$ cat config.mk
export PLATFORM = ihp-sg13g2
export DESIGN_NAME = msk_lin_map_serial
export DESIGN_NICKNAME = d
export VERILOG_FILES = /design/src/rtl/msk_pkg.sv /design/src/rtl/lin_map.sv /design/src/rtl/msk_lin_map_group.sv /design/src/rtl/shbit2shblk.sv /design/src/rtl/shblk2shbit.sv /design/src/rtl/msk_lin_map_serial.sv
export SDC_FILE = /design/constraint.sdc
export NUM_CORES = 1
export LEC_CHECK = 0
export ABC_AREA = 1
export BUFFER_PORTS_ARGS = -buffer_cell sg13g2_buf_2
export CORE_AREA = 18 18 284 287
export CTS_CLUSTER_SIZE = 4
export DETAILED_ROUTE_END_ITERATION = 10
export DIE_AREA = 0 0 302 305
export PLACE_DENSITY = 0.65
export SKIP_LAST_GASP = 1
export SYNTH_ARGS = -nofsm -noshare
export SYNTH_HDL_FRONTEND = slang
export SYNTH_SLANG_ARGS = --single-unit
$ cat constraint.sdc
create_clock -name clk -period 1.4 [get_ports clk]
set_input_delay 0.28 -clock clk [delete_from_list [all_inputs] [get_ports clk]]
set_output_delay 0.28 -clock clk [all_outputs]
set_load 0.03 [all_outputs]
$ cat src/rtl/msk_pkg.sv
// msk_pkg: shared helpers for the masked datapath.
// Holds share-encoding index maps, FSM state codes and a constant clog2.
package msk_pkg;

    localparam logic [1:0] ST_IDLE = 2'd0;
    localparam logic [1:0] ST_BUSY = 2'd1;
    localparam logic [1:0] ST_DONE = 2'd2;

    // shbit: bit b of share i sits at b*d+i (shares interleaved per bit)
    function automatic int shbit_idx(input int b, input int i, input int d);
        return b * d + i;
    endfunction

    // shblk: share i occupies one contiguous block of n bits
    function automatic int shblk_idx(input int b, input int i, input int n);
        return i * n + b;
    endfunction

    function automatic int clog2(input int v);
        int r;
        r = 0;
        while ((1 << r) < v) r++;
        return r;
    endfunction

endpackage

$ cat src/rtl/lin_map.sv
// lin_map: 8-bit GF(2) basis change applied at either end of the masked datapath.
// MATRIX_SEL=1 is the input mapping, MATRIX_SEL=0 its inverse (output mapping).
module lin_map #(
    parameter int MATRIX_SEL = 0
) (
    input  logic [7:0] x,
    output logic [7:0] y
);

    // input map multiplies by 1+t+t^3 in GF(2)[t]/(t^8); the output map by its inverse 1+t+t^2+t^4+t^7
    assign y = (MATRIX_SEL != 0) ? x ^ (x << 1) ^ (x << 3)
                                 : x ^ (x << 1) ^ (x << 2) ^ (x << 4) ^ (x << 7);

endmodule

$ cat src/rtl/msk_lin_map_group.sv
// msk_lin_map_group: maps BPC bytes of every share combinationally.
// Share i occupies [i*8*BPC +: 8*BPC]; shares never mix, so each byte is mapped on its own.
module msk_lin_map_group #(
    parameter int d = 2,
    parameter int BPC = 4,
    parameter int matrix_sel = 0
) (
    input  logic [d*8*BPC-1:0] grp_in,
    output logic [d*8*BPC-1:0] grp_out
);

    for (genvar j = 0; j < d * BPC; j++) begin : g_byte
        lin_map #(.MATRIX_SEL(matrix_sel)) u_map (
            .x(grp_in[8*j +: 8]),
            .y(grp_out[8*j +: 8])
        );
    end

endmodule

$ cat src/rtl/shbit2shblk.sv
// shbit2shblk: re-orders a bit-interleaved shared vector into per-share blocks.
module shbit2shblk
    import msk_pkg::*;
#(
    parameter int d = 2,
    parameter int count = 16
) (
    input  logic [8*count*d-1:0] shbit,
    output logic [8*count*d-1:0] shblk
);

    for (genvar b = 0; b < 8 * count; b++) begin : g_b
        for (genvar i = 0; i < d; i++) begin : g_i
            assign shblk[shblk_idx(b, i, 8 * count)] = shbit[shbit_idx(b, i, d)];
        end
    end

endmodule

$ cat src/rtl/shblk2shbit.sv
// shblk2shbit: re-orders per-share blocks back into the bit-interleaved encoding.
module shblk2shbit
    import msk_pkg::*;
#(
    parameter int d = 2,
    parameter int count = 16
) (
    input  logic [8*count*d-1:0] shblk,
    output logic [8*count*d-1:0] shbit
);

    for (genvar b = 0; b < 8 * count; b++) begin : g_b
        for (genvar i = 0; i < d; i++) begin : g_i
            assign shbit[shbit_idx(b, i, d)] = shblk[shblk_idx(b, i, 8 * count)];
        end
    end

endmodule

$ cat src/rtl/msk_lin_map_serial.sv
// msk_lin_map_serial: byte-serial masked linear map, BPC bytes of every share per cycle.
// Whole states in and out over valid/ready; input and output never overlap so shares of two states never share the buffer.
module msk_lin_map_serial
    import msk_pkg::*;
#(
    parameter int d = 2,
    parameter int count = 16,
    parameter int matrix_sel = 0,
    parameter int BPC = 4
) (
    input  logic                 clk,
    input  logic                 rst,
    input  logic                 in_valid,
    output logic                 in_ready,
    input  logic [8*count*d-1:0] sh_state_in,
    output logic                 out_valid,
    input  logic                 out_ready,
    output logic [8*count*d-1:0] sh_state_out
);

    localparam int N = 8 * count;
    localparam int G = 8 * BPC;
    localparam int NG = count / BPC;
    localparam int CW = (clog2(NG) < 1) ? 1 : clog2(NG);
    localparam logic [CW-1:0] LAST = CW'(NG - 1);

    logic [1:0] state;
    logic [CW-1:0] cnt;
    logic [d*N-1:0] sh_buf;
    logic [d*N-1:0] blk_in;
    logic [d*G-1:0] grp_in;
    logic [d*G-1:0] grp_out;

    shbit2shblk #(.d(d), .count(count)) u_in (
        .shbit(sh_state_in),
        .shblk(blk_in)
    );

    shblk2shbit #(.d(d), .count(count)) u_out (
        .shblk(sh_buf),
        .shbit(sh_state_out)
    );

    msk_lin_map_group #(.d(d), .BPC(BPC), .matrix_sel(matrix_sel)) u_grp (
        .grp_in(grp_in),
        .grp_out(grp_out)
    );

    for (genvar i = 0; i < d; i++) begin : g_sel
        assign grp_in[i*G +: G] = sh_buf[i*N + int'(cnt)*G +: G];
    end

    assign in_ready = (state == ST_IDLE) && !rst;
    assign out_valid = state == ST_DONE;

    always_ff @(posedge clk) begin
        if (rst) begin
            state <= ST_IDLE;
            cnt <= '0;
            sh_buf <= '0;
        end else begin
            case (state)
                ST_IDLE: begin
                    if (in_valid && in_ready) begin
                        sh_buf <= blk_in;
                        cnt <= '0;
                        state <= ST_BUSY;
                    end
                end
                ST_BUSY: begin
                    for (int i = 0; i < d; i++) sh_buf[i*N + int'(cnt)*G +: G] <= grp_out[i*G +: G];
                    cnt <= (cnt == LAST) ? '0 : cnt + 1'b1;
                    if (cnt == LAST) state <= ST_DONE;
                end
                ST_DONE: begin
                    if (out_ready) state <= ST_IDLE;
                end
                default: state <= ST_IDLE;
            endcase
        end
    end

endmodule

## Yosys cells after proc, flatten, opt, wreduce, memory -nomap -nowiden

Cells that the tools add are included.

| word-level totals | value |
|---|---|
| flip-flop bits (word level) | 260 |
| bits in latches | 0 |
| bits in writable memories | 0 |
| bits in read-only memories | 0 |
| input port bits | 260 |
| output and inout port bits | 258 |
| word-level logic and storage cells | 69 |
| memories | 0 |

| cells by class | value |
|---|---|
| add/sub/neg operators | 4 |
| $mul | 0 |
| divide/modulo/power cells | 0 |
| $lt $le $gt $ge | 0 |
| eq/ne operators | 6 |
| shift operators | 6 |
| mux-type cells | 11 |
| bitwise gates (word level) | 32 |
| reduce and logical (&&, ||, !) cells | 7 |

Operator list:

| kind | number |
|---|---|
| $bwmux 256 | 2 |
| $pmux 256 s2 | 1 |
| $shift 32x33->256 const A | 2 |
| $shiftx 32x33->256 | 2 |
| $mux 256 | 1 |
| $shiftx 256x32->32 | 1 |
| $shiftx 256x8->32 | 1 |
| $xor 8x8->8 | 32 |
| $neg 7->33 | 1 |
| $neg 9->33 | 1 |
| $mux 2 | 5 |
| $add 8x7->9 const A | 1 |
| $pmux 2 s3 | 1 |
| $eq 2x2->1 const B | 2 |
| $ne 2x1->1 const B | 2 |
| $pmux 2 s2 | 1 |
| $reduce_and 3->1 | 1 |
| $add 2x1->2 const B | 1 |
| $eq 2x1->1 const B | 1 |
| $logic_and 1x1->1 | 2 |
| $logic_not 2->1 | 1 |
| $ne 2x2->1 const B | 1 |
| $reduce_and 2->1 | 1 |
| $reduce_bool 2->1 | 1 |
| $logic_not 1->1 | 1 |

## Depth between registers and ports, before layout

Gate-level depths: netlist of run 1.

| logic depth | value |
|---|---|
| depth in word-level cells | 9 |
| depth in mapped cells | 16 |
| mapped depth without buffers | 13 |

## Cells and area by module

Synthesis of run 1 repeated with hierarchy kept, for this count alone.

| unflattened totals | value |
|---|---|
| cells, all modules | 3477 |
| area, all modules | 40934.1 sq um |

By module, submodules not included:

| module | times used | cells each | area each (sq um) | sequential area each (sq um) |
|---|---|---|---|---|
| msk_lin_map_serial | 1 | 2773 | 35186.1 | 12737.1 |
| lin_map | 8 | 24 | 254.0 | 0.0 |
| shbit2shblk | 1 | 256 | 1857.9 | 0.0 |
| shblk2shbit | 1 | 256 | 1857.9 | 0.0 |

## Worst setup path before layout of run 1

OpenSTA, ideal clock, no wires.

| path | value |
|---|---|
| path kind | register -> register |
| start point | register cnt[1] |
| end point | register sh_buf[221] |
| setup time | 0.124 ns |
| arrival | 1.301 ns |
| required time | 1.276 ns |
| path slack | -0.026 ns |
| stages on the path, launching flop included | 14 |
| path buffers | 5 |
| clock period less this slack | 1.426 ns |
| cell sequence | dfrbpq_1 > buf_8 > inv_4 > buf_16 > nand2_2 > buf_8 > buf_16 > buf_16 > nor2b_2 > nor4_2 > xnor2_1 > xnor2_1 > nand2_1 > a21oi_2 |

| on the way | value |
|---|---|
| cells in the longest elaborated chain, start to end | 9 |
| elaborated cells between the ends (all ways) | 44 |
| classes of those cells | add/sub (3); shift (6); mux (3); bitwise (32) |

Ends and longest elaborated chain:

| what | line | source |
|---|---|---|
| start: declaration | msk_lin_map_serial.sv:28 | `logic [CW-1:0] cnt;` |
| start signal: assignment | msk_lin_map_serial.sv:72 | `cnt <= (cnt == LAST) ? '0 : cnt + 1'b1;` |
| $add 8x7->9 / $shiftx 256x8->32 (equally long branches) | msk_lin_map_serial.sv:50, msk_lin_map_serial.sv:71 |  |
| $shiftx 256x32->32 / $xor 8x8->8 (equally long branches) | msk_lin_map_serial.sv:50, lin_map.sv:12 |  |
| $xor 8x8->8 (3 in series) | lin_map.sv:12 | `: x ^ (x << 1) ^ (x << 2) ^ (x << 4) ^ (x << 7);` |
| $xor 8x8->8 / $shiftx 32x33->256 (equally long branches) | lin_map.sv:12, msk_lin_map_serial.sv:71 |  |
| $shiftx 32x33->256 / $bwmux 256 (equally long branches) | msk_lin_map_serial.sv:71 | `for (int i = 0; i < d; i++) sh_buf[i*N + int'(cnt)*G +: G] <= grp_out[i*G +: G];` |
| $bwmux 256 (*) | msk_lin_map_serial.sv:71 |  |
| $pmux 256 s2 (*) | msk_lin_map_serial.sv:62 | `case (state)` |
| end signal: assignment | msk_lin_map_serial.sv:65 | `sh_buf <= blk_in;` |
| end: declaration | msk_lin_map_serial.sv:29 | `logic [d*N-1:0] sh_buf;` |

Every way passes the cells marked *; elsewhere a longest branch is shown, timed or not.
A chain may end at the register's enable or synchronous reset.

## Worst setup path in the final report of run 1

| path | value |
|---|---|
| start point | register cnt[1] |
| end point | register sh_buf[245] |

The elaborated chain is that of the path after synthesis.

==> results of run 1 <==
[flip-flops by register name, indices dropped and copies added, names as in the netlist]
name,count
cnt,2
sh_buf,256
state,2
[synthesized netlist by cell type]
| library cell | instances |
|---|---|
| buf_4 | 9 |
| nor2b_1 | 56 |
| xnor2_1 | 73 |
| buf_2 | 23 |
| dfrbpq_1 | 260 |
| nand3_1 | 93 |
| nand2_2 | 7 |
| buf_8 | 17 |
| buf_1 | 118 |
| nand2b_1 | 11 |
| xor2_1 | 13 |
| a21oi_1 | 251 |
| a22oi_1 | 286 |
| tiehi | 1 |
| nor4_2 | 1 |
| inv_4 | 3 |
| nor2_2 | 2 |
| nand2_1 | 392 |
| o21ai_1 | 38 |
| a221oi_1 | 8 |
| a21oi_2 | 3 |
| nor2b_2 | 1 |
| nor2_1 | 87 |
| nor3_1 | 2 |
| buf_16 | 3 |
| nor4_1 | 1 |
| inv_1 | 85 |
| and2_1 | 11 |
[final cells by class]
type,count,share of cell area (%)
multi-input combinational,1336,30.8
tie,260,4.32
sequential,260,29.2
clock buffer,97,10.0
inverter,88,1.26
timing repair buffer,960,24.4
[power by group]
| part | switching [W] | internal (W) | total, W |
|---|---|---|---|
| Combinational | 0.00309 | 0.00226 | 0.00534 |
| Sequential | 0.000357 | 0.0108 | 0.0111 |
| Clock | 0.00342 | 0.00996 | 0.0134 |
| Total | 0.00686 | 0.0230 | 0.0298 |
[worst paths after layout]
| path | cells past startpoint | endpoint | slack [ns] | startpoint |
|---|---|---|---|---|
| setup / recovery | 13 | sh_buf[245]$_SDFFE_PP0P_ | -0.17 | cnt[1]$_SDFFE_PP0P_ |
| setup reg to reg | 13 | sh_buf[245]$_SDFFE_PP0P_ | -0.17 | cnt[1]$_SDFFE_PP0P_ |
| hold / removal | 3 | sh_buf[208]$_SDFFE_PP0P_ | 0.07 | sh_state_in[161] |
| hold reg to reg | 2 | sh_buf[192]$_SDFFE_PP0P_ | 0.33 | sh_buf[192]$_SDFFE_PP0P_ |
[critical path: stages (launching register included)]
cell      delay (ns)
dfrbpq_2        0.23
inv_4           0.05
buf_2           0.07
nand2_2         0.08
buf_8           0.12
buf_16          0.08
nor2b_2         0.03
nor2_1          0.07
and2_2          0.13
buf_1           0.10
xnor2_1         0.11
xnor2_1         0.20
nand2_1         0.11
a21oi_2         0.06
[metal layers]
metal	share of wire, %	track usage [%]	vias to the layer above
Metal5	0.031	0	-
Metal1	-	-	8675
Metal2	49	30.2	8199
Metal3	47	22.4	594
Metal4	4.7	0.639	11
[stage by stage]
step	TNS, ns	cells	setup WS, ns	instance area, um^2	power (W)
after floorplan	0	2114	0.00398	29200	0.0136
after global placement	-17.66	2817	-0.167	36300	0.0155
after detailed placement	-36.85	2818	-0.284	36300	0.0156
after CTS	-9.78	2971	-0.113	42200	0.0294
after global routing	-37.45	3001	-0.244	43700	0.0306
final	-17.48	3001	-0.170	43700	0.0298
[cell families after synthesis]
| family | count (synthesis) | synth area share, % |
|---|---|---|
| buffers and inverters | 258 | 8.16 |
| xor gates and xnor gates | 86 | 4.57 |
| other | 1 | 0.0266 |
| and+or+nand+nor | 664 | 19.0 |
| DFF | 260 | 46.7 |
| AOI/OAI and AO/OA | 586 | 21.6 |
[what timing repair did]
action,CTS,global route
endpoints found under the hold margin,0,0
resized for setup,198,219
pin swaps,110,133
setup buffers,58,40
setup endpoints to repair,243,243
==> metrics, run 1 <==
via count=17,500; residual DRC count=0; Worst VDD drop=36.9 mV; Leak=2050 nW; CTS tree=built; clk buf depth=3; min Tclk post-route=1.57 ns; Num CTS Buffers=82; wl on Metal2=47.5 mm; register area share after synthesis=46.7%; unrepaired setup endpoints after global routing=yes; Initial Util=38.9%; Die ar.=92,100 um^2; Mean Syn Cell Area=14.7 um^2; n_diodes=0; crit share post-route=112%; port buffer count=517; drt first pass iters=4; Metal4 routed WL=4.56 mm; Yosys reg bits=260; Core ar.=70,200 um^2; commonest cells after routing, fill and taps aside=buf_2, a22oi_1, nand2_1, tiehi, dfrbpq_1; post-layout util=62.2%; PD cells=683 nW/um^2; total global-route track usage=13.1%; DR WL/cell=32.5 um; Mapped Cells=1,855; Req. time, crit path=1.67 ns; area of the multi-input gates=13,500 um^2; Final Max Tran Viols=0; setup violators final=202; clock sinks=260; Area Overhead vs Synth=60.0%; Sequential cell area=12,700 um^2; IO Pins=518; largest cells by area after synthesis=dfrbpq_1, a22oi_1, nand2_1; max_cap viols=0; DP Wirelength=77.1 mm; CP Data Arrival Time=1.84 ns; root buffer cell=buf_8; number of global-route vias before repair=17,700; Die X=302 um; crit end category=flip-flop; DRT iter0 DRCs=1,123; clk_skew=0.00747 ns; routed vias/inst=5.82; Routed Metal3 length=45.4 mm; Layout fillers=3,597; Clock H-tree levels=4; status=finished, violations left; critical path fanouts, max=6; std cell rows=70; crit start category=flip-flop; Netlist Area Pre-Place=27,300 um^2; max-fanout violation count=1; worst hold slack=0.0748 ns; Routability Congestion=0.601; final hold viol count=0; Skew-Pair Late Insertion Delay=0.40 ns; post-synth top area cell=dfrbpq_1; worst slew margin relative to its limit=90.4%; Ys Warns=1; CTS Hold Bufs=0; f_max=0.637 GHz; die height=305 um; WS Path Type=reg -> reg; Routed Antenna Nets=0; grt ovf=0; share of cells above drive strength 1=38.4%; initial antenna violation count=0; DRT Wirelength=97.6 mm; Least-Margin Pin Slew=0.239 ns; Reg clk slew, reported paths=0.02 ns; failing checks=fanout limit, setup timing; Worst Hold Class=in -> reg; Synth top area share=46.7%; largest net degree at the start of global routing=17; nets@finish=3,248; Distinct cells, synth=28; most common cell after layout, fill and taps aside=buf_2; tap cells=0; global-route wire length before repair=138 mm; final worst setup slack=-0.170 ns
(Power assumes the default switching activity.)
==> run 2: changes to the inputs <==
--- a/config.mk
+++ b/config.mk
@@ -11,7 +11,6 @@
 export CTS_CLUSTER_SIZE = 4
 export DETAILED_ROUTE_END_ITERATION = 10
 export DIE_AREA = 0 0 302 305
-export PLACE_DENSITY = 0.65
 export SKIP_LAST_GASP = 1
 export SYNTH_ARGS = -nofsm -noshare
 export SYNTH_HDL_FRONTEND = slang
==> constraint.sdc (replaced) <==
create_clock -name clk -period 2 [get_ports clk]
set_input_delay 0.4 -clock clk [delete_from_list [all_inputs] [get_ports clk]]
set_output_delay 0.4 -clock clk [all_outputs]
set_load 0.03 [all_outputs]
==> run 2 against run 1 <==
The flow finishes with violations (fanout limit). Register-to-register slack better by 0.35 ns. Sequential power decreased by 30%. Fmax down 14%. Cell count shrank 6.5%. Clock skew up 0.0015 ns. First-iteration DRC count shrank 3.9%. Clock-buffer cell count unchanged. Sequential cell count is the same. Hold slack improved by 0.12 ns. Critical endpoint is now sh_buf[228]$_SDFFE_PP0P_. Highest routed layer unchanged.
==> metrics, run 2 (synthesized netlist as in run 1, its figures left out) <==
DRT iter0 DRCs=1,079; Worst VDD drop=46.0 mV; max-fanout violation count=1; tap cells=0; Clock H-tree levels=4; Setup crit start=cnt[0]$_SDFFE_PP0P_; Final Max Tran Viols=0; final hold viol count=0; number of global-route vias before repair=17,000; Initial Util=38.9%; via count=16,600; CP max stage cell=dfrbpq_1; Internal Power=0.0155 W; Layout fillers=3,986; initial antenna violation count=0; status=finished, violations left; critical path fanouts, max=8; f_max=0.549 GHz; DP Wirelength=77.4 mm; Routability Congestion=0.602; hold path cells=3; Die X=302 um; routed vias/inst=5.92; most common cell after layout, fill and taps aside=buf_2; crit share post-route=91.1%; clk buf depth=3; largest net degree at the start of global routing=17; Stages on worst setup path=7; Reg2Reg Launch Point=cnt[0]$_SDFFE_PP0P_; worst path cell trace=nand2_1, buf_2, nor2_1, buf_1, buf_1, nand3_1, a21oi_1; Sum Neg Setup Slack=0 ns; Req. time, crit path=2.27 ns; worst slew margin relative to its limit=87.5%; clk_skew=0.00899 ns; CP Buf/Inv Count=3; CP most frequent cell=buf_1; min Tclk post-route=1.82 ns; post-layout util=54.9%; root buffer cell=buf_8; Die ar.=92,100 um^2; cell family with most CP delay=buffers and inverters; commonest cells after routing, fill and taps aside=buf_2, nand2_1, a22oi_1, dfrbpq_1, tiehi; Reg with most FFs=sh_buf; total global-route track usage=13.0%; Core ar.=70,200 um^2; unrepaired setup endpoints after global routing=no; Worst Hold Class=in -> reg; worst reg2reg path depth=7; drt first pass iters=8; IO Pins=518; global-route wire length before repair=135 mm; worst hold path startpoint=sh_state_in[177]; std cell rows=70; CP Data Arrival Time=2.09 ns; failing checks=fanout limit; grt ovf=0; DRT Wirelength=94.9 mm; DR WL/cell=33.8 um; biggest regs=sh_buf (256), cnt (2), state (2); Comb pwr share=14.2%; Leak=2230 nW; Area Overhead vs Synth=41.2%; Routed Antenna Nets=0; Net Sw Power=0.00451 W; nets@finish=3,054; share of cells above drive strength 1=24.3%; CTS tree=built; residual DRC count=0; Num CTS Buffers=82; max incr delay on CP=0.29 ns; crit end category=flip-flop; setup violators final=0; clock network fraction of design power=46.8%; Least-Margin Pin Slew=0.312 ns; worst hold slack=0.200 ns; max_cap viols=0; crit start category=flip-flop; max reg flops=256; Flop pwr share=39.0%; Power, Total=0.0200 W; WS Path Type=reg -> reg; port buffer count=517; PD cells=518 nW/um^2; Reg clk slew, reported paths=0.02 ns; n_diodes=0; clock sinks=260; sw frac=22.6%; Skew-Pair Late Insertion Delay=0.40 ns; die height=305 um
[run 2: stage by stage]
step / instances / area, um^2 / worst slack, ns
4_1_cts: 2807 / 38500 / 0.0173
3_5_place_dp: 2710 / 34200 / 0.0332
5_1_grt: 2807 / 38600 / 0.00253
6_report: 2807 / 38600 / 0.178
3_3_place_gp: 2710 / 34200 / 0.0892
2_1_floorplan: 2114 / 29200 / 0.574
[run 2: power groups by stage]
| stage | sequential, W | clock, W | combinational (W) |
|---|---|---|---|
| finish | 0.00779 | 0.00936 | 0.00284 |
| global route | 0.00782 | 0.00962 | 0.00308 |
| CTS | 0.00778 | 0.00937 | 0.00281 |
| floorplan | 0.00805 | 0 | 0.00147 |
| global placement | 0.00782 | 0 | 0.00277 |
| detailed placement | 0.00782 | 0 | 0.00279 |
[run 2: per-layer routing]
metal | wire [um] | up-vias | GRT usage, % | part of all wire [%]
Metal1 | - | 8273 | - | -
Metal4 | 4100 | 29 | 0.356 | 4.3
Metal3 | 44800 | 588 | 22.2 | 47
Metal2 | 45800 | 7737 | 29.9 | 48
Metal5 | 239 | - | 0.0488 | 0.25
[run 2: final timing paths]
kind / to / slack, ns
worst max-delay path: sh_buf[228]$_SDFFE_PP0P_ / 0.18
worst min-delay path: sh_buf[216]$_SDFFE_PP0P_ / 0.20
worst max register to register: sh_buf[228]$_SDFFE_PP0P_ / 0.18
worst min register to register: sh_buf[169]$_SDFFE_PP0P_ / 0.33
[run 2: final cells by class]
cell class              count  area, um^2  area share [%]
clock buffers              97        4380            11.4
inverters                  88         495            1.28
multi-input cells        1336       12300            32.0
flip-flops and latches    260       12700            33.0
tie cells                 260        1890            4.89
repair buffers            766        6720            17.4
[run 2: what timing repair did]
action,4_1_cts,5_1_grt
setup buffers,0,0
resized for setup,0,4
hold buffers,0,0
endpoints found under the setup margin,0,52
[run 2: worst min-delay path, cell delays in order]
cell     delay [ns]
buf_2          0.06
nand2_1        0.04
a21oi_1        0.05
==> run 3: changes to the inputs <==
--- a/config.mk
+++ b/config.mk
@@ -11,6 +11,7 @@
 export CTS_CLUSTER_SIZE = 4
 export DETAILED_ROUTE_END_ITERATION = 10
 export DIE_AREA = 0 0 302 305
+export RECOVER_POWER = 100
 export SKIP_LAST_GASP = 1
 export SYNTH_ARGS = -nofsm -noshare
 export SYNTH_HDL_FRONTEND = slang
==> run 3 against run 2 <==
The flow still finishes with violations (fanout limit). Cell count unchanged. Power decreased by 0.51%. Fmax decreased by 1.7%. Cell area decreased by 1.4%. Utilization decreased by 0.79 points.
==> metrics, run 3 (synthesized netlist as in run 1, its figures left out) <==
Flop pwr share=39.1%; Worst VDD drop=45.9 mV; wl on Metal2=45.5 mm; Sequential cell area=12,700 um^2; postcts setup bufs=0; crit start category=flip-flop; worst slew margin relative to its limit=86.2%; clock network fraction of design power=47.0%; biggest regs=sh_buf (256), cnt (2), state (2); clk buf depth=3; port buffer count=517; area of the multi-input gates=12,300 um^2; Skew-Pair Late Insertion Delay=0.40 ns; Num CTS Buffers=82; crit share post-route=92.7%; IO Pins=518; unrepaired setup endpoints after global routing=no; CP Data Arrival Time=2.12 ns; Req. time, crit path=2.26 ns; CTS tree=built; Routed Metal3 length=44.9 mm; DP Wirelength=77.4 mm; std cell rows=70; Design Area, Final=38,000 um^2; critical path fanouts, max=8; f_max=0.540 GHz; min Tclk post-route=1.85 ns; max reg flops=256; crit end category=flip-flop; clk_skew=0.00833 ns; Least-Margin Pin Slew=0.345 ns; Area Overhead vs Synth=39.2%; routed vias/inst=5.93; Comb pwr share=13.8%; Leak=2230 nW; max-fanout violation count=1; Reg clk slew, reported paths=0.02 ns; WS Path Type=reg -> reg; grt ovf=0; Net Sw Power=0.00449 W; status=finished, violations left; Die ar.=92,100 um^2; drt first pass iters=5; DR WL/cell=33.7 um; Routability Congestion=0.602; root buffer cell=buf_8; clock sinks=260; Routed Antenna Nets=0; setup violators final=0; Worst Hold Class=in -> reg; Sum Neg Setup Slack=0 ns; total global-route track usage=13.0%; Reg with most FFs=sh_buf; max_cap viols=0; Layout fillers=4,116; DRT Wirelength=94.7 mm; Die X=302 um; final hold viol count=0; share of cells above drive strength 1=14.5%; residual DRC count=0; via count=16,700; Metal4 routed WL=4.06 mm; global-route wire length before repair=135 mm; Initial Util=38.9%; commonest cells after routing, fill and taps aside=buf_1, nand2_1, a22oi_1, buf_2; Clock H-tree levels=4; tap cells=0; PD cells=523 nW/um^2; most common cell after layout, fill and taps aside=buf_1; DRT iter0 DRCs=1,040; Internal Power=0.0154 W; Final Max Tran Viols=0; Core ar.=70,200 um^2; number of global-route vias before repair=17,000; die height=305 um; sw frac=22.6%; Cell Area, Placed=34,200 um^2; failing checks=fanout limit; initial antenna violation count=0; largest net degree at the start of global routing=17; n_diodes=0; nets@finish=3,054
[run 3: cell count changes in the layout (fill, tap and decap cells not counted)]
| cell | delta |
|---|---|
| a21oi_1 | +1 |
| nand2_1 | +1 |
| nand2_2 | -1 |
| buf_2 | -268 |
| buf_8 | -3 |
| buf_4 | -1 |
| buf_1 | +272 |
| a21oi_2 | -1 |
[run 3: final timing paths]
check / startpoint / to / slack (ns) / depth (start not counted)
setup reg to reg: cnt[0]$_SDFFE_PP0P_ / sh_buf[103]$_SDFFE_PP0P_ / 0.15 / 8
setup / recovery: cnt[0]$_SDFFE_PP0P_ / sh_buf[103]$_SDFFE_PP0P_ / 0.15 / 8
hold reg to reg: sh_buf[169]$_SDFFE_PP0P_ / sh_buf[169]$_SDFFE_PP0P_ / 0.34 / 2
hold / removal: sh_state_in[177] / sh_buf[216]$_SDFFE_PP0P_ / 0.20 / 3
[run 3: metal layers]
| metal | share of wire [%] | global-route usage, % | vias up |
|---|---|---|---|
| Metal5 | 0.16 | 0.0488 | - |
| Metal3 | 47 | 22.2 | 594 |
| Metal2 | 48 | 29.9 | 7779 |
| Metal4 | 4.3 | 0.356 | 12 |
| Metal1 | - | - | 8273 |
[run 3: through the flow]
step | total power (W) | hold slack (ns) | std cells | utilization [%] | setup WS (ns)
2_1_floorplan | 0.00951 | 0.382 | 2114 | - | 0.574
3_3_place_gp | 0.0106 | 0.312 | 2710 | 48.6 | 0.0892
3_5_place_dp | 0.0106 | 0.324 | 2710 | 48.6 | 0.0332
4_1_cts | 0.0200 | 0.169 | 2807 | 54.9 | 0.0173
5_1_grt | 0.0204 | 0.168 | 2807 | 54.1 | 0.00773
6_report | 0.0199 | 0.202 | 2807 | 54.1 | 0.147
[run 3: cell type report]
type                            instances  share of cell area [%]
Clock buffer                           97                    11.5
Inverter                               88                    1.30
Multi-Input combinational cell       1336                    32.4
Tie cell                              260                    4.97
Timing Repair Buffer                  766                    16.2
Sequential cell                       260                    33.5
[run 3: worst max-delay path, stage by stage, from the launching register on]
cell and delay, ns:
dfrbpq_1 0.28, nand2_1 0.22, buf_2 0.20, nor2_1 0.18, buf_1 0.30, buf_1 0.14
buf_1 0.19, nand3_1 0.12, a21oi_1 0.07
[run 3: power by group through the flow]
stage | clock network, W | registers, W | logic [W]
after floorplan | 0 | 0.00805 | 0.00147
after global placement | 0 | 0.00782 | 0.00277
after detailed placement | 0 | 0.00782 | 0.00279
after CTS | 0.00937 | 0.00778 | 0.00281
after global routing | 0.00962 | 0.00781 | 0.00300
final | 0.00935 | 0.00778 | 0.00275
[run 3: timing repair]
item / in CTS / in global routing
endpoints found under the setup margin: 0 / 52
gates resized for setup: 0 / 4
hold endpoints to repair: 0 / 0
hold buffers: 0 / 0
